<file path="config.mk">
export PLATFORM = asap7
export DESIGN_NAME = mc_ctrl_fsm
export DESIGN_NICKNAME = d
export VERILOG_FILES = /design/src/rtl/mips_mc_pkg.sv /design/src/rtl/mc_wait_timer.sv /design/src/rtl/mc_ctrl_fsm.sv
export SDC_FILE = /design/constraint.sdc
export NUM_CORES = 1
export LEC_CHECK = 0
export BUFFER_PORTS_ARGS = -buffer_cell BUFx2_ASAP7_75t_R
export CAP_MARGIN = 20
export CELL_PAD_IN_SITES_DETAIL_PLACEMENT = 0
export CELL_PAD_IN_SITES_GLOBAL_PLACEMENT = 1
export CORE_MARGIN = 1.5
export CORE_UTILIZATION = 45
export CORNER = TC
export CTS_BUF_LIST = BUFx8_ASAP7_75t_R
export CTS_CLUSTER_DIAMETER = 8
export CTS_CLUSTER_SIZE = 24
export DETAILED_ROUTE_END_ITERATION = 8
export MAX_ROUTING_LAYER = M5
export PLACE_DENSITY_LB_ADDON = 0.1
export SLEW_MARGIN = 20
export SYNTH_ARGS = -nofsm -noshare
export SYNTH_HDL_FRONTEND = slang
export SYNTH_HIERARCHICAL = 1
export SYNTH_MINIMUM_KEEP_SIZE = 0
export SYNTH_SLANG_ARGS = --single-unit
</file>
<file path="constraint.sdc">
# times in ps, capacitances in fF
create_clock -name clk -period 340 [get_ports clk]
set_input_delay 51 -clock clk [delete_from_list [all_inputs] [get_ports clk]]
set_output_delay 51 -clock clk [all_outputs]
set_load 1 [all_outputs]
</file>
<file path="src/rtl/mips_mc_pkg.sv">
// mips_mc_pkg: shared definitions for the multi-cycle MIPS32 control sequencer.
//   state_t      - controller state encodings (S_RESET..S_JUMP), 4 bits
//   OP_*         - primary opcode values (IR[31:26]) the controller decodes
//   ALU_OP_*     - alu_op codes sent to the ALU control block
//   PC_SRC_*     - pc_src mux select codes
//   ALUB_*       - alu_src_b mux select codes
package mips_mc_pkg;

    typedef enum logic [3:0] {
        S_RESET  = 4'd0,
        S_FETCH  = 4'd1,
        S_DECODE = 4'd2,
        S_MEMADR = 4'd3,
        S_MEMRD  = 4'd4,
        S_MEMWB  = 4'd5,
        S_MEMWR  = 4'd6,
        S_EXEC   = 4'd7,
        S_ALUWB  = 4'd8,
        S_BRANCH = 4'd9,
        S_IMMEX  = 4'd10,
        S_IMMWB  = 4'd11,
        S_JUMP   = 4'd12
    } state_t;

    localparam logic [5:0] OP_RTYPE = 6'b000000;
    localparam logic [5:0] OP_LW    = 6'b100011;
    localparam logic [5:0] OP_SW    = 6'b101011;
    localparam logic [5:0] OP_BEQ   = 6'b000100;
    localparam logic [5:0] OP_BNE   = 6'b000101;
    localparam logic [5:0] OP_ADDI  = 6'b001000;
    localparam logic [5:0] OP_ORI   = 6'b001101;
    localparam logic [5:0] OP_J     = 6'b000010;

    localparam logic [1:0] ALU_OP_ADD   = 2'b00;
    localparam logic [1:0] ALU_OP_SUB   = 2'b01;
    localparam logic [1:0] ALU_OP_FUNCT = 2'b10;
    localparam logic [1:0] ALU_OP_OR    = 2'b11;

    localparam logic [1:0] PC_SRC_ALU    = 2'b00;
    localparam logic [1:0] PC_SRC_ALUOUT = 2'b01;
    localparam logic [1:0] PC_SRC_JUMP   = 2'b10;

    localparam logic [1:0] ALUB_REG    = 2'b00;
    localparam logic [1:0] ALUB_FOUR   = 2'b01;
    localparam logic [1:0] ALUB_IMM    = 2'b10;
    localparam logic [1:0] ALUB_IMM_SH = 2'b11;

endpackage

</file>
<file path="src/rtl/mc_wait_timer.sv">
// mc_wait_timer: counts cycles spent waiting on the memory handshake.
//   clk      in  clock, rising edge
//   rst      in  asynchronous active-low reset
//   clear    in  force the count to 0 (wins over tick)
//   tick     in  advance the count by one
//   expired  out count has reached TIMEOUT-1
module mc_wait_timer #(
    parameter int TIMEOUT = 16
) (
    input  logic clk,
    input  logic rst,
    input  logic clear,
    input  logic tick,
    output logic expired
);

    localparam int CW = (TIMEOUT > 2) ? $clog2(TIMEOUT) : 1;

    logic [CW-1:0] cnt_q, cnt_d;

    always_comb begin
        cnt_d = cnt_q;
        if (clear)
            cnt_d = '0;
        else if (tick)
            cnt_d = cnt_q + CW'(1);
    end

    always_ff @(posedge clk or negedge rst) begin
        if (!rst)
            cnt_q <= '0;
        else
            cnt_q <= cnt_d;
    end

    // The controller never ticks once expired, so the count cannot wrap.
    assign expired = (cnt_q == CW'(TIMEOUT - 1));

endmodule

</file>
<file path="src/rtl/mc_ctrl_fsm.sv">
// mc_ctrl_fsm: Moore control sequencer for the multi-cycle MIPS32 datapath.
// Steps each instruction through FETCH/DECODE/EXEC/MEM/WB, drives all datapath
// enables and mux selects, bounds memory waits and counts retired instructions.
//   clk, rst          clock / async active-low reset
//   opcode, zero      IR[31:26] and ALU zero flag from the datapath
//   mem_ready         memory completes the current access this cycle
//   pc_en, pc_src     PC load enable and source select
//   iord, mem_read, mem_write, ir_write       memory / IR controls
//   reg_dst, mem_to_reg, reg_write            regfile controls
//   alu_src_a, alu_src_b, alu_op              ALU operand / operation selects
//   bus_err, illegal_op                       1-cycle error pulses
//   retired                                   retired-instruction count (wraps)
//   state                                     current state (debug)
module mc_ctrl_fsm
    import mips_mc_pkg::*;
#(
    parameter int TIMEOUT = 16,
    parameter int CNT_W   = 32
) (
    input  logic             clk,
    input  logic             rst,
    input  logic [5:0]       opcode,
    input  logic             zero,
    input  logic             mem_ready,
    output logic             pc_en,
    output logic [1:0]       pc_src,
    output logic             iord,
    output logic             mem_read,
    output logic             mem_write,
    output logic             ir_write,
    output logic             reg_dst,
    output logic             mem_to_reg,
    output logic             reg_write,
    output logic             alu_src_a,
    output logic [1:0]       alu_src_b,
    output logic [1:0]       alu_op,
    output logic             bus_err,
    output logic             illegal_op,
    output logic [CNT_W-1:0] retired,
    output logic [3:0]       state
);

    state_t           state_q, state_d;
    logic [CNT_W-1:0] retired_q, retired_d;
    logic             retire;
    logic             tmr_clear, tmr_tick, tmr_expired;

    mc_wait_timer #(.TIMEOUT(TIMEOUT)) u_wait_timer (
        .clk     (clk),
        .rst     (rst),
        .clear   (tmr_clear),
        .tick    (tmr_tick),
        .expired (tmr_expired)
    );

    always_comb begin
        state_d    = state_q;
        retire     = 1'b0;
        // Timer is held clear everywhere except while a memory state is
        // still waiting; this also clears it on entry to every memory state.
        tmr_clear  = 1'b1;
        tmr_tick   = 1'b0;
        pc_en      = 1'b0;
        pc_src     = PC_SRC_ALU;
        iord       = 1'b0;
        mem_read   = 1'b0;
        mem_write  = 1'b0;
        ir_write   = 1'b0;
        reg_dst    = 1'b0;
        mem_to_reg = 1'b0;
        reg_write  = 1'b0;
        alu_src_a  = 1'b0;
        alu_src_b  = ALUB_REG;
        alu_op     = ALU_OP_ADD;
        bus_err    = 1'b0;
        illegal_op = 1'b0;

        case (state_q)
            S_RESET: state_d = S_FETCH;

            S_FETCH: begin
                mem_read  = 1'b1;
                alu_src_b = ALUB_FOUR;
                if (mem_ready) begin
                    ir_write = 1'b1;
                    pc_en    = 1'b1;
                    state_d  = S_DECODE;
                end else if (tmr_expired) begin
                    // PC not advanced, so the retry refetches the same address.
                    bus_err = 1'b1;
                end else begin
                    tmr_clear = 1'b0;
                    tmr_tick  = 1'b1;
                end
            end

            S_DECODE: begin
                // Branch target computed speculatively into ALUOut.
                alu_src_b = ALUB_IMM_SH;
                case (opcode)
                    OP_RTYPE:        state_d = S_EXEC;
                    OP_LW, OP_SW:    state_d = S_MEMADR;
                    OP_BEQ, OP_BNE:  state_d = S_BRANCH;
                    OP_ADDI, OP_ORI: state_d = S_IMMEX;
                    OP_J:            state_d = S_JUMP;
                    default: begin
                        illegal_op = 1'b1;
                        state_d    = S_FETCH;
                    end
                endcase
            end

            S_MEMADR: begin
                alu_src_a = 1'b1;
                alu_src_b = ALUB_IMM;
                state_d   = (opcode == OP_LW) ? S_MEMRD : S_MEMWR;
            end

            S_MEMRD: begin
                iord     = 1'b1;
                mem_read = 1'b1;
                if (mem_ready) begin
                    state_d = S_MEMWB;
                end else if (tmr_expired) begin
                    bus_err = 1'b1;
                    state_d = S_FETCH;
                end else begin
                    tmr_clear = 1'b0;
                    tmr_tick  = 1'b1;
                end
            end

            S_MEMWB: begin
                mem_to_reg = 1'b1;
                reg_write  = 1'b1;
                retire     = 1'b1;
                state_d    = S_FETCH;
            end

            S_MEMWR: begin
                iord      = 1'b1;
                mem_write = 1'b1;
                if (mem_ready) begin
                    retire  = 1'b1;
                    state_d = S_FETCH;
                end else if (tmr_expired) begin
                    bus_err = 1'b1;
                    state_d = S_FETCH;
                end else begin
                    tmr_clear = 1'b0;
                    tmr_tick  = 1'b1;
                end
            end

            S_EXEC: begin
                alu_src_a = 1'b1;
                alu_op    = ALU_OP_FUNCT;
                state_d   = S_ALUWB;
            end

            S_ALUWB: begin
                reg_dst   = 1'b1;
                reg_write = 1'b1;
                retire    = 1'b1;
                state_d   = S_FETCH;
            end

            S_BRANCH: begin
                alu_src_a = 1'b1;
                alu_op    = ALU_OP_SUB;
                pc_src    = PC_SRC_ALUOUT;
                // Only beq/bne reach here; bit 0 distinguishes them.
                pc_en     = (opcode == OP_BNE) ? ~zero : zero;
                retire    = 1'b1;
                state_d   = S_FETCH;
            end

            S_IMMEX: begin
                alu_src_a = 1'b1;
                alu_src_b = ALUB_IMM;
                alu_op    = (opcode == OP_ORI) ? ALU_OP_OR : ALU_OP_ADD;
                state_d   = S_IMMWB;
            end

            S_IMMWB: begin
                reg_write = 1'b1;
                retire    = 1'b1;
                state_d   = S_FETCH;
            end

            S_JUMP: begin
                pc_src  = PC_SRC_JUMP;
                pc_en   = 1'b1;
                retire  = 1'b1;
                state_d = S_FETCH;
            end

            default: state_d = S_FETCH;
        endcase
    end

    always_comb begin
        retired_d = retired_q;
        if (retire)
            retired_d = retired_q + CNT_W'(1);
    end

    always_ff @(posedge clk or negedge rst) begin
        if (!rst) begin
            state_q   <= S_RESET;
            retired_q <= '0;
        end else begin
            state_q   <= state_d;
            retired_q <= retired_d;
        end
    end

    assign retired = retired_q;
    assign state   = state_q;

endmodule

</file>
### After elaboration in Yosys (flattened, before gate mapping)

Index checks and enable logic that the tools add are counted.

* reduce and logical (&&, ||, !) cells: 13
* mux-type cells: 35
* div/mod/pow operators: 0
* eq/ne operators: 21
* shift-type cells: 0
* magnitude comparators: 0
* bitwise operators: 1
* $mul: 0
* $add $sub $neg: 2

Operator list (count)
* adder 32 x 1 -> 32 bit, second input constant: 1
* case mux 4 bit (7 select lines): 1
* == test 4 bit, second input constant: 6
* two-way mux 4 bit: 6
* two-way mux 1 bit: 20
* case mux 4 bit (5 select lines): 1
* == test 4 x 3 -> 1 bit, second input constant: 4
* == test 6 x 3 -> 1 bit, second input constant: 2
* == test 6 x 4 -> 1 bit, second input constant: 2
* == test 6 bit, second input constant: 2
* case mux 2 bit (3 select lines): 2
* OR reduction 2 bit: 6
* == test 4 x 2 -> 1 bit, second input constant: 2
* OR reduction 8 bit: 1
* == test 6 x 2 -> 1 bit, second input constant: 1
* zero test 6 bit: 1
* OR reduction 3 bit: 2
* OR reduction 5 bit: 1
* adder 4 x 1 -> 4 bit, second input constant: 1
* == test 4 x 1 -> 1 bit, second input constant: 1
* two-way mux 2 bit: 2
* case mux 2 bit (2 select lines): 1
* OR reduction 4 bit: 1
* case mux 1 bit (3 select lines): 1
* 4 further kinds: 4

* output and inout port bits: 53
* word-level logic and storage cells: 75
* ROM bits: 0
* bits in registers: 40
* bits in latches: 0
* input port bits: 10
* memory bits (writable): 0
* memories kept: 0

### Logic depth before layout (Yosys ltp)

Gate-level depths: netlist of run 1.

* depth after elaboration: 6
* mapped depth: 8
* gate-level depth less buffers: 8

### By module

The synthesis of run 1 kept the hierarchy.

By module, submodules not included
* mc_ctrl_fsm: cells an instance 251, sequential area each 13.647 sq um, times used 1, area each 34.380 sq um
* mc_wait_timer: cells an instance 20, sequential area each 1.516 sq um, times used 1, area each 3.018 sq um

### Least setup slack after synthesis of run 1

Ideal clock, no wire load.

* path kind: register -> register
* start point: reg retired_q[7], in the netlist retired[7]
* end point: reg retired_q[21], in the netlist retired[21]
* data required time: 314.4 ps
* setup time: 25.6 ps
* data arrival time: 294.4 ps
* path slack: 20.0 ps
* period minus slack after synthesis: 320.0 ps
* buffers on the path: 0
* cell stages (with the launch flop): 6
* cells stage by stage: DFFASRHQNx1 OR4x2 OR3x1 OR4x2 OR5x1 XNOR2x1

* cells in the longest elaborated chain, start to end: 1

RTL lines
* start, declared: RTL line mc_ctrl_fsm.sv:44 `logic [CNT_W-1:0] retired_q, retired_d;`
* start signal, assigned: RTL line mc_ctrl_fsm.sv:214 `retired_q <= retired_d;`
* adder 32 x 1 -> 32 bit: RTL line mc_ctrl_fsm.sv:205 `retired_d = retired_q + CNT_W'(1);`

Every way passes these cells.
A chain may end at the register's enable or synchronous reset.

### Worst setup path after layout of run 1

* start point: reg state_q[0], in the netlist state[0]
* end point: out alu_op[0]

* cells in the longest elaborated chain, start to end: 2
* elaborated cells between the ends (all ways): 4
* classes of those cells: eq/ne (3); mux (1)

RTL lines
* start, declared: RTL line mc_ctrl_fsm.sv:43 `state_t state_q, state_d;`
* start signal, assigned: RTL line mc_ctrl_fsm.sv:213 `state_q <= state_d;`
* == test 4 bit or == test 4 x 3 -> 1 bit (tied branches): RTL line mc_ctrl_fsm.sv:78 `case (state_q)`
* case mux 2 bit (3 select lines) *: RTL line mc_ctrl_fsm.sv:78
* end, declared: RTL line mc_ctrl_fsm.sv:36 `output logic [1:0] alu_op,`

Every way passes the cells marked *; elsewhere a longest branch is shown, timed or not.

==> flow_summary.toml, run 1 <==
[sta]
hold_viol = 0
finalWorstSetupSlack_ps = 6.64
slew_violations = 0
slew-limit-headroom_pct = 40.7
period_minus_slack_ps = 333
max_freq_ghz = 3.00
worst_slew_pin_slew_ps = 190
fin_crit_sh_pct = 98.0
setup_viol = 0
finClkSkew_ps = 2.77
rsz0062_at_grt = "true"

[power]
p_sw_uw = 300
power_uw = 774
power.leakage_nw = 38.8
combPwrFrac_pct = 57.0
p_sw_share_pct = 38.8
p_seq_share_pct = 29.0
internal-power_uw = 474
p_per_area_nw_per_um2 = 16200
clkPwrFrac_pct = 14.0
ir_drop_mv = 3.49

[setup_path]
r2r_start = "state[2]$_DFFE_PN0P_"
cp_max_fo = 4
required_ps = 289
cp-startpoint = "state[0]$_DFFE_PN0P_"
critPathCaptureType = "primary output"
cp-start-kind = "register"
crit_arrival_ps = 282
path_class = "reg2out"

[routing]
m2_length_um = 284
drc = 0
dr.pass1.iters = 4
drt_iter0_drc = 100
via_count = 2849
drt-total-wl_um = 772
m4_length_um = 72
avgRoutedWirePerCell_um = 1.72
ant_nets = 0
dr_wl_m3_um = 382
vias_per_cell = 6.33

[floorplan]
coreArea_um2 = 80.8
die_y_um = 12.1
io_pins = 63
dieArea_um2 = 147
rows = 33
die_width_um = 12.1
start_util_pct = 46.3

[synth]
synth_area_um2 = 37.4
yosys-top-cells-area = "DFFASRHQNx1 (41%), XNOR2x2 (10%), INVx1 (5.6%)"
ys_seq_area_share_pct = 40.5
yosys.area.top_type_share_pct = 40.5
ys.warnings.count = 33
yosys.area.top_type = "DFFASRHQNx1"
netlist_instances = 271
synth_flop_cell = "DFFASRHQNx1"
synthArstFlopShare_pct = 100
syn_area_per_cell_um2 = 0.138
synth_cell_type_count = 32
synth-seq-cells = 40

[clock_network]
cts.sinks = 40
clockBufferDepth = 2
cts_tree = "built"
insertion_delay_ps = 48
cts_root_buffer = "BUFx8"
cts_hold_buf = 0
htree_levels = 2
clk_pin_slew_ps = 16
cts_buffers = 5

[grt]
grt_pass1_vias = 2774
grt_util_all_layers_pct = 8.42
overflow = 0
grt_pass1_wl_um = 1270
grt_max_degree = 41

[cells_and_area]
fillers = 488
antenna_cells = 0
drive_gt1_share_pct = 39.8
nNetsFinal = 393
synthToLayoutAreaGrowth_pct = 27.4
final_common_cell = "BUFx2"
final_cell_mix = "BUFx2 (61), INVx1 (46), DFFASRHQNx1 (40), TIEHIx1 (40), XNOR2x2 (24)"

[flow_run]
drv_cap = 0

[placement]
finalWeightedCongestion = 0.563
dp_slack_ps = 31.2
dp_hpwl_um = 592
io_buffers = 62

[outcome]
outcome = "finished, final reports clean"

[min_path]
hp-class = "in2async"
cell usage after synthesis, drive strengths merged (2+ instances only):
cell / n
XNOR2: 32
XOR2: 2
AO221: 3
AND2: 12
AO32: 4
NAND2: 5
OAI21: 4
NOR2: 7
OR4: 22
OR3: 25
BUF: 12
TIEHI: 2
INV: 51
DFFASRHQN: 40
OR2: 5
AND3: 11
AND4: 5
AO21: 6
OR5: 12
OA211: 4
worst paths after layout:
path | end | slack [ps] | cells past startpoint
min reg2reg | retired[31]$_DFFE_PN0P_ | 65 | 2
max reg2reg | retired[9]$_DFFE_PN0P_ | 18 | 7
min | retired[17]$_DFFE_PN0P_ | 27 | 1
max in group asynchronous | state[0]$_DFFE_PN0P_ | 266 | 1
max | alu_op[0] | 7 | 6
min in group clk | state[0]$_DFFE_PN0P_ | 47 | 3
cell type report:
cell class | instances | area [um2] | area share, %
tie cells | 40 | 1.75 | 3.67
well taps | 66 | 1.92 | 4.04
clock inverters | 2 | 0.117 | 0.245
inverters | 51 | 2.30 | 4.83
repair buffers | 79 | 6.14 | 12.9
flip-flops and latches | 40 | 15.2 | 31.8
multi-input cells | 166 | 19.2 | 40.3
clock buffers | 6 | 1.05 | 2.20
critical path: stages, from the launching register on:
cell and delay, ps:
DFFASRHQNx1 75, BUFx6f 26, AND3x4 29, INVx2 9
OR5x1 56, NAND2x1 19, BUFx3 19
sequential cells by signal, summed over array words and instances (netlist names):
register	flops
retired	32
u_wait_timer/cnt_q	4
state	4
power groups by stage:
| stage | logic (mW) | registers, mW | clock network, mW |
|---|---|---|---|
| 3_5_place_dp | 0.417 | 0.229 | 0 |
| 3_3_place_gp | 0.418 | 0.228 | 0 |
| 6_report | 0.441 | 0.225 | 0.108 |
| 2_1_floorplan | 0.309 | 0.222 | 0 |
| 5_1_grt | 0.463 | 0.228 | 0.116 |
| 4_1_cts | 0.434 | 0.225 | 0.111 |
cell families (layout without fill, tap and decap cells):
logic type | after synthesis | after routing | synth area share, %
buf+inv | 63 | 138 | 8.42
flops | 40 | 40 | 40.5
simple gates | 105 | 105 | 27.1
compound gates | 27 | 27 | 8.85
xor+xnor | 34 | 34 | 14.9
other cells | 2 | 40 | 0.234
repair_timing:
action / in CTS / in global routing
cloned: 0 / 0
gates resized for setup: 2 / 7
endpoints found under the setup margin: 3 / 3
pin swaps: 1 / 2
setup buffers: 5 / 2
through the flow:
stage	area [um2]	utilization (%)	TNS (ps)	hold WS, ps	cells
after floorplan	39.1	-	0	29.8	309
after global placement	45.6	56.4	0	65.6	435
after detailed placement	45.6	56.4	0	66.3	435
after CTS	47.2	58.4	-0.304	36.5	448
after global routing	47.6	58.9	0	33.6	450
final	47.6	58.9	0	27.0	450
metal layers:
layer	track usage, %	up-vias	part of all wire, %
M6	-	0	0
M5	2.30	0	4.1
M7	-	-	0
M4	2.47	35	9.3
M1	-	1099	-
M2	13.7	1547	37
M3	13.0	168	49
No activity file was read; power rests on OpenSTA's default activity.
==> inputs of run 2 (changes only) <==
- CORE_ASPECT_RATIO: default -> 1.4
==> run 2 against run 1 <==
  * Worst hold slack gained 4.2 ps
  * Sequential share of layout area is essentially flat
  * Die area grew 0.52%
  * Sequential cell count is the same
  * Critical path depth is the same
  * Clock power is essentially flat
  * Highest routed layer unchanged
  * Maximum frequency grew 1.6%
  * Sequential power is essentially flat
  * Register-to-register slack gained 12 ps
  * Routed wire length grew 3.6%
  * Clock-buffer cell count is the same
  * First-iteration DRC count shrank 68%
==> flow_summary.toml, run 2 (same netlist as run 1, synthesis figures left out) <==
[routing]
ant_nets = 0
drc = 0
drt_iter0_drc = 32
via_count = 2850
dr_wl_m3_um = 410
m2_length_um = 289
drt-total-wl_um = 800
avgRoutedWirePerCell_um = 1.74
vias_per_cell = 6.18
m4_length_um = 68
dr.pass1.iters = 4

[floorplan]
io_pins = 63
dieArea_um2 = 148
coreArea_um2 = 80.7
die_width_um = 10.7
rows = 39
die_y_um = 13.8
start_util_pct = 46.3

[cells_and_area]
synthToLayoutAreaGrowth_pct = 27.5
final_cells = 461
fin_area_um2 = 47.7
final_common_cell = "BUFx2"
nNetsFinal = 392
drive_gt1_share_pct = 38.6
final_cell_mix = "BUFx2 (62), INVx1 (48), DFFASRHQNx1 (40), TIEHIx1 (40)"
fin_util_pct = 59.0
largest_register_ffs = 32
antenna_cells = 0

[sta]
period_minus_slack_ps = 328
setup_viol = 0
slew-limit-headroom_pct = 42.6
fin_hold_ws_ps = 31.2
slew_violations = 0
worst_slew_pin_slew_ps = 184
fin_crit_sh_pct = 96.5
max_freq_ghz = 3.05
hold_viol = 0
rsz0062_at_grt = "false"
finalWorstSetupSlack_ps = 11.8
setup_tns_ps = 0
finClkSkew_ps = 2.31

[placement]
dp.cells = 447
finalWeightedCongestion = 0.620
dp_hpwl_um = 631
dp_slack_ps = 28.5
io_buffers = 62
dpl-instance-area_um2 = 45.9

[setup_path]
max_stage_delay_ps = 66
cp-start-kind = "register"
required_ps = 289
crit_chain = "BUFx6f, AND3x2, INVx2, OR5x1, NAND2x1, BUFx2"
critPathCaptureType = "primary output"
crit_arrival_ps = 277
cp_slowest_cell = "DFFASRHQNx1"
cp_max_fo = 7
path_class = "reg2out"

[clock_network]
clockBufferDepth = 2
cts_tree = "built"
htree_levels = 2
clk_pin_slew_ps = 15
insertion_delay_ps = 48
cts_buffers = 5
cts.sinks = 40
cts_root_buffer = "BUFx8"

[grt]
overflow = 0
grt_max_degree = 41
grt_pass1_vias = 2678
grt_pass1_wl_um = 1290
grt_util_all_layers_pct = 8.92

[min_path]
hp-class = "in2async"

[power]
ir_drop_mv = 3.66
p_per_area_nw_per_um2 = 16100
power_uw = 770
power.leakage_nw = 38.0

[flow_run]
drv_cap = 0

[outcome]
outcome = "finished, final reports clean"
run 2: critical path, delay by kind of cell (launching register included):
family | cells | cell delay (ps)
buf+inv | 3 | 56
simple gates | 3 | 107
flops | 1 | 66
run 2: layer usage:
metal	global-route usage, %	part of all wire, %
M7	-	0
M6	-	0
M5	2.66	3.9
M4	2.76	8.5
M3	13.9	51
M2	14.2	36
run 2: cell type report:
cell class / instances / area, um2
multi-input cells: 166 / 19.0
clock inverters: 2 / 0.0875
clock buffers: 6 / 1.05
well taps: 78 / 2.27
fillers: 461 / 33.1
flip-flops and latches: 40 / 15.2
inverters: 51 / 2.30
repair buffers: 78 / 6.04
tie cells: 40 / 1.75
run 2: what timing repair did:
| item | 4_1_cts | 5_1_grt |
|---|---|---|
| pin swaps | 0 | 1 |
| setup endpoints to repair | 2 | 3 |
| setup buffers | 1 | 5 |
| hold buffers | 0 | 0 |
| resized for setup | 2 | 3 |
run 2: worst paths after layout:
check / startpoint / endpoint / slack (ps) / cells past startpoint
setup / recovery: state[0]$_DFFE_PN0P_ / alu_op[0] / 12 / 6
hold / removal: rst / retired[4]$_DFFE_PN0P_ / 31 / 1
setup reg to reg: retired[8]$_DFFE_PN0P_ / retired[27]$_DFFE_PN0P_ / 30 / 5
hold reg to reg: retired[31]$_DFFE_PN0P_ / retired[31]$_DFFE_PN0P_ / 65 / 2
max in group asynchronous: rst / retired[21]$_DFFE_PN0P_ / 266 / 1
min in group clk: mem_ready / state[0]$_DFFE_PN0P_ / 49 / 3
run 2: power by group:
part	internal, mW	switching, mW	leakage (nW)
logic	0.223	0.215	29.0
clock network	0.0609	0.0457	1.48
registers	0.187	0.0381	7.59
